[config.mk]
export PLATFORM = asap7
export DESIGN_NAME = cim_shift_accumulator
export DESIGN_NICKNAME = d
export VERILOG_FILES = /design/src/rtl/cim_shift_accumulator.sv
export SDC_FILE = /design/constraint.sdc
export NUM_CORES = 2
export LEC_CHECK = 0
export ABC_AREA = 0
export BUFFER_PORTS_ARGS = -buffer_cell BUFx4_ASAP7_75t_R
export CAP_MARGIN = 20
export CORE_MARGIN = 0.75
export CORE_UTILIZATION = 67
export CORNER = BC
export CTS_BUF_LIST = BUFx4_ASAP7_75t_R BUFx8_ASAP7_75t_R
export DETAILED_ROUTE_END_ITERATION = 7
export PLACE_DENSITY_LB_ADDON = 0.3
export SLEW_MARGIN = 20
export SYNTH_ARGS = -nofsm -noshare
export SYNTH_HDL_FRONTEND = slang
export SYNTH_SLANG_ARGS = --single-unit
[constraint.sdc]
# times in ps, capacitances in fF
create_clock -name clk -period 1160 [get_ports clk]
set_clock_uncertainty 5 [all_clocks]
set_input_delay 174 -clock clk [delete_from_list [all_inputs] [get_ports clk]]
set_output_delay 174 -clock clk [all_outputs]
set_load 3 [all_outputs]
[src/rtl/cim_shift_accumulator.sv]
// ---------------------------------------------------------------------------
// cim_shift_accumulator
//
// Bit-serial shift-and-add stage that sits behind the CIM adder tree. Each
// accepted beat carries one input bit-plane partial sum per lane. Planes
// arrive MSB first. Each lane keeps acc = (acc << 1) + x. Optionally, the MSB
// plane is given negative weight so that signed inputs are handled. A
// finished group is copied into an output register, which is offered
// downstream with a valid/ready handshake.
//
// Ports
//   clk        system clock, rising edge
//   rst_n      asynchronous active-low reset
//   mode       beats per group: 0=4, 1=8, 2=16, 3=1 (bypass); taken on the
//              first beat of a group only
//   is_signed  MSB plane carries negative weight; taken on the first beat only
//   in_valid   in_data holds a bit-plane partial sum
//   in_ready   a beat is accepted this cycle when in_valid && in_ready
//   in_data    LANES signed lanes of IN_W bits, lane k at [k*IN_W +: IN_W]
//   out_valid  out_data holds a completed group
//   out_ready  downstream accepts out_data
//   out_data   LANES signed lanes of ACC_W bits, lane k at [k*ACC_W +: ACC_W]
//   busy       a group is partially accumulated
// ---------------------------------------------------------------------------
module cim_shift_accumulator #(
    parameter int LANES = 8,
    parameter int IN_W  = 36,
    parameter int ACC_W = 52
) (
    input  logic                     clk,
    input  logic                     rst_n,
    input  logic [1:0]               mode,
    input  logic                     is_signed,
    input  logic                     in_valid,
    output logic                     in_ready,
    input  logic [LANES*IN_W-1:0]    in_data,
    output logic                     out_valid,
    input  logic                     out_ready,
    output logic [LANES*ACC_W-1:0]   out_data,
    output logic                     busy
);

    localparam int CNT_W = 4;
    localparam int EXT_W = ACC_W - IN_W;

    // Index of the last beat of a group for a given precision mode.
    function automatic logic [CNT_W-1:0] last_index(input logic [1:0] m);
        logic [CNT_W-1:0] idx;
        case (m)
            2'd0:    idx = 4'd3;
            2'd1:    idx = 4'd7;
            2'd2:    idx = 4'd15;
            2'd3:    idx = 4'd0;
            default: idx = 4'd0;
        endcase
        return idx;
    endfunction

    // Group state
    logic [CNT_W-1:0]         cnt_r;
    logic [1:0]               mode_r;
    logic                     sign_r;
    logic [ACC_W-1:0]         acc_r [LANES];

    // Output register
    logic                     out_valid_r;
    logic [LANES*ACC_W-1:0]   out_data_r;
    logic                     busy_r;

    // Beat decode
    logic                     first_s;
    logic [1:0]               eff_mode_s;
    logic                     eff_sign_s;
    logic                     last_s;
    logic                     in_ready_s;
    logic                     accept_s;

    // Per-lane datapath
    logic [ACC_W-1:0]         x_s        [LANES];
    logic [ACC_W-1:0]         acc_next_s [LANES];
    logic [LANES*ACC_W-1:0]   acc_next_flat_s;

    // Beat decode. On the first beat, mode and sign come straight from the
    // inputs because the latched copies still belong to the previous group.
    always_comb begin
        first_s = (cnt_r == 4'd0);
        if (first_s) begin
            eff_mode_s = mode;
            eff_sign_s = is_signed;
        end else begin
            eff_mode_s = mode_r;
            eff_sign_s = sign_r;
        end
        last_s = (cnt_r == last_index(eff_mode_s));
        // Only a completing beat can collide with an unconsumed result.
        in_ready_s = !(last_s && out_valid_r && !out_ready);
        accept_s   = in_valid && in_ready_s;
    end

    // Per-lane sign extension and shift-and-add, modulo 2^ACC_W.
    always_comb begin
        acc_next_flat_s = {(LANES*ACC_W){1'b0}};
        for (int k = 0; k < LANES; k++) begin
            x_s[k] = {{EXT_W{in_data[k*IN_W+IN_W-1]}}, in_data[k*IN_W +: IN_W]};
            if (first_s) begin
                if (eff_sign_s) begin
                    acc_next_s[k] = {ACC_W{1'b0}} - x_s[k];
                end else begin
                    acc_next_s[k] = x_s[k];
                end
            end else begin
                acc_next_s[k] = {acc_r[k][ACC_W-2:0], 1'b0} + x_s[k];
            end
            acc_next_flat_s[k*ACC_W +: ACC_W] = acc_next_s[k];
        end
    end

    // Accumulators, beat counter and the mode/sign latched at group start.
    always_ff @(posedge clk or negedge rst_n) begin
        if (!rst_n) begin
            cnt_r  <= 4'd0;
            mode_r <= 2'd0;
            sign_r <= 1'b0;
            for (int k = 0; k < LANES; k++) begin
                acc_r[k] <= {ACC_W{1'b0}};
            end
        end else if (accept_s) begin
            for (int k = 0; k < LANES; k++) begin
                acc_r[k] <= acc_next_s[k];
            end
            if (first_s) begin
                mode_r <= mode;
                sign_r <= is_signed;
            end else begin
                mode_r <= mode_r;
                sign_r <= sign_r;
            end
            if (last_s) begin
                cnt_r <= 4'd0;
            end else begin
                cnt_r <= cnt_r + 4'd1;
            end
        end else begin
            cnt_r  <= cnt_r;
            mode_r <= mode_r;
            sign_r <= sign_r;
        end
    end

    // Output register and busy flag. A completion in the same cycle as a
    // consume reloads the register, so out_valid stays high.
    always_ff @(posedge clk or negedge rst_n) begin
        if (!rst_n) begin
            out_valid_r <= 1'b0;
            out_data_r  <= {(LANES*ACC_W){1'b0}};
            busy_r      <= 1'b0;
        end else begin
            if (accept_s && last_s) begin
                out_valid_r <= 1'b1;
                out_data_r  <= acc_next_flat_s;
            end else if (out_valid_r && out_ready) begin
                out_valid_r <= 1'b0;
                out_data_r  <= out_data_r;
            end else begin
                out_valid_r <= out_valid_r;
                out_data_r  <= out_data_r;
            end
            // busy mirrors (next count != 0).
            if (accept_s) begin
                busy_r <= !last_s;
            end else begin
                busy_r <= (cnt_r != 4'd0);
            end
        end
    end

    assign in_ready  = in_ready_s;
    assign out_valid = out_valid_r;
    assign out_data  = out_data_r;
    assign busy      = busy_r;

endmodule
==> results.sh <==
export IMPL_status="finished, final reports clean"
export IMPL_synth_async_reset_ratio=1.000
export IMPL_critical_path_class="in2reg"
export IMPL_cts_buffer_depth=3
export IMPL_worstPathRequired_ps=1218
export IMPL_worst_hold_path_endpoint="out_data[151]"
export IMPL_r2r_cells=8
export IMPL_period_minus_slack_ps=690.8
export IMPL_finalMaxSlewViolations=0
export IMPL_synth_area_um2=1134
export IMPL_gp_congestion=0.6433
export IMPL_worstMarginPinSlew_ps=300.8
export IMPL_finalWirelength_um=29280
export IMPL_synth_xor_xnor_area_share=0.1466
export IMPL_ys_seq_area_frac=0.2784
export IMPL_grt_setup_unrepaired="false"
export IMPL_hold_violations=0
export IMPL_root_buffer="BUFx8"
export IMPL_numCtsBuffers=99
export IMPL_holdCritStartpoint="out_data[151]"
export IMPL_holdWs_ps=33.65
export IMPL_port_buffers=713
export IMPL_gr_total_overflow=0
export IMPL_max_freq_mhz=1448
export IMPL_cts_tree="built"
export IMPL_end_kind="flop"
export IMPL_postCtsSetupRepairBufs=0
export IMPL_dieArea_um2=1819
export IMPL_yosys_warnings=1
export IMPL_drtPass1Iterations=6
export IMPL_min_path_cells=1
export IMPL_drc=0
export IMPL_r2r_end="out_data[30]"
export IMPL_grt_max_degree=140
export IMPL_reg2reg_slack_ps=494
export IMPL_dr_wl_m3_um=14140
export IMPL_cp_max_fo=85
export IMPL_synth_comb_area_leader="compound AO/OA/AOI/OAI gates"
export IMPL_diodes=0
export IMPL_drv_cap=0
export IMPL_hold_path_class="reg2reg"
export IMPL_synth_area_leaders="DFFASRHQNx1, XNOR2x2, AO21x1, OA21x2, AND2x2"
export IMPL_r2r_start="cnt_r[2]"
export IMPL_dpl_cell_count=10440
export IMPL_nNetsFinal=10470
export IMPL_place_area_um2=1217
export IMPL_core_area_um2=1687
export IMPL_m2_length_um=8803
export IMPL_postSynthAreaPerCell_um2=0.1254
export IMPL_yosys_area_top_type="DFFASRHQNx1"
export IMPL_start_util=0.6726
export IMPL_die_w_um=42.65
export IMPL_insertion_delay_ps=82
export IMPL_crit_arrival_ps=749
export IMPL_die_h_um=42.65
export IMPL_area_growth_pct=10.01
export IMPL_synth_main_ff_cell="DFFASRHQNx1"
export IMPL_syn_instance_count=9048
export IMPL_slew_headroom=0.05991
export IMPL_layout_common_cells="AO21x1, INVx1, DFFASRHQNx1, TIEHIx1, AND2x2"
export IMPL_drive_gt1_frac=0.4122
export IMPL_fin_crit_sh=0.5955
export IMPL_synth_simple_area_share=0.2028
export IMPL_cts_resized=0
export IMPL_grt_pass1_vias=80020
export IMPL_final_common_cell="AO21x1"
export IMPL_synth_cell_types=48
export IMPL_cp_start_kind="input pin"
export IMPL_hpwl_um=21760
export IMPL_track_usage=0.1863
export IMPL_grt_first_pass_wirelength_um=43800
export IMPL_final_area_um2=1248
export IMPL_ios=714
export IMPL_synth_top_area_frac=0.2784
export IMPL_clock_sinks=833
export IMPL_postCtsHoldBufs=0
export IMPL_power_mw=11.10
export IMPL_synth_fa_ha_area_frac=0.01555
export IMPL_leakage_nw=750.2
export IMPL_drtAntennaViolNets=0
export IMPL_htreeDepth=3
export IMPL_ir_worst_vdd_uv=2489
export IMPL_wl_m4_um=5109
export IMPL_routedWlPerCell_um=2.754
export IMPL_synth_compound_area_frac=0.2790
export IMPL_synth_seq_cells=833
export IMPL_clk_transition_reported_paths_ps=12
export IMPL_setup_viol=0
export IMPL_fp_row_count=152
export IMPL_drt_initial_drc_count=2890
export IMPL_crit_start="mode[0]"
export IMPL_finalSetupTns_ps=0
export IMPL_final_instance_count_excl_fill=10630
export IMPL_vias=91330
export IMPL_powerDensity_nw_per_um2=8895
export IMPL_via_per_inst=8.590
## metrics by stage
| stage | setup WS (ps) | util |
|---|---|---|
| 3_5_place_dp | 452.3 | 0.7219 |
| 5_1_grt | 487.8 | 0.7399 |
| 6_report | 469.2 | 0.7399 |
| 4_1_cts | 542.3 | 0.7376 |
| 3_3_place_gp | 461.9 | 0.7216 |
| 2_1_floorplan | 624.0 | - |
## Yosys cell counts (14+ instances only)
cell type    instances
NOR2x1             165
AO32x1              33
OA22x2              21
OR5x1               57
MAJx2              122
OA31x2              22
AND2x2             830
AND4x1             136
AND3x1             282
BUFx2              569
AOI21x1            127
XNOR2x2            825
OAI22x1             23
OA211x2            229
DFFASRHQNx1        833
OR2x2              159
NAND2x1            501
AO31x2              18
OR3x1              207
NAND3x1             18
AOI211x1            30
AO221x1            126
OA21x2             781
INVx1             1033
AO22x1             118
AO21x1            1110
AND5x1              43
OAI21x1            100
OA222x2             14
XOR2x2             212
AOI22x1            101
OR4x1              110
AOI221x1            27
## report_power, final
| group | leakage, nW | internal, mW | switching [mW] | total (mW) |
|---|---|---|---|---|
| combinational | 629 | 4.27 | 3.34 | 7.61 |
| clock | 22.2 | 0.542 | 0.429 | 0.971 |
| sequential | 99.3 | 1.90 | 0.626 | 2.52 |
## critical path, cell delays in order
cell     delay, ps
BUFx4           16
AND4x1          23
INVx1            6
OA211x2         26
AO32x1          22
AO32x2          79
AOI21x1         51
BUFx3           50
BUFx6f          51
BUFx3           50
AO21x1          29
OA21x2          17
## flip-flops by register name, summed over array words and instances, names as in the netlist
register / cells
busy: 1
sign_r: 1
out_valid: 1
mode_r: 2
out_data: 416
cnt_r: 4
acc_r: 408
## worst max-delay path by stage
stage | slack, ps | depth (start not counted) | to
after global routing | 488 | 12 | out_data[30]
after CTS | 542 | 12 | out_data[30]
after global placement | 462 | 12 | out_data[35]
after floorplan | 624 | 9 | in_ready
final | 469 | 12 | out_data[30]
after detailed placement | 452 | 12 | out_data[43]
## cells by family after synthesis
kind of cell,count (synthesis)
compound gates,2905
buf+inv,1614
flops,833
simple gates,2528
fa+ha+maj,130
xor+xnor,1037
other cells,1
## area by class of cell
| type | instances | area [µm²] |
|---|---|---|
| inverters | 1033 | 45.18 |
| repair buffers | 768 | 82.03 |
| tie cells | 833 | 36.44 |
| clock inverters | 31 | 2.158 |
| flip-flops and latches | 833 | 315.8 |
| well taps | 381 | 11.11 |
| multi-input cells | 6600 | 730.8 |
| fillers | 8388 | 438.7 |
| clock buffers | 153 | 24.36 |
## metal layers
layer  vias to the layer above  track usage  part of all wire
M7                           -            0           0.00024
M6                           2     0.001778            0.0012
M5                          22      0.04776             0.040
M4                         953      0.06653              0.17
M3                        8478       0.3742              0.48
M2                       49510       0.4266              0.30
M1                       32370            -                 -
Power figures use the tool's default switching activity.
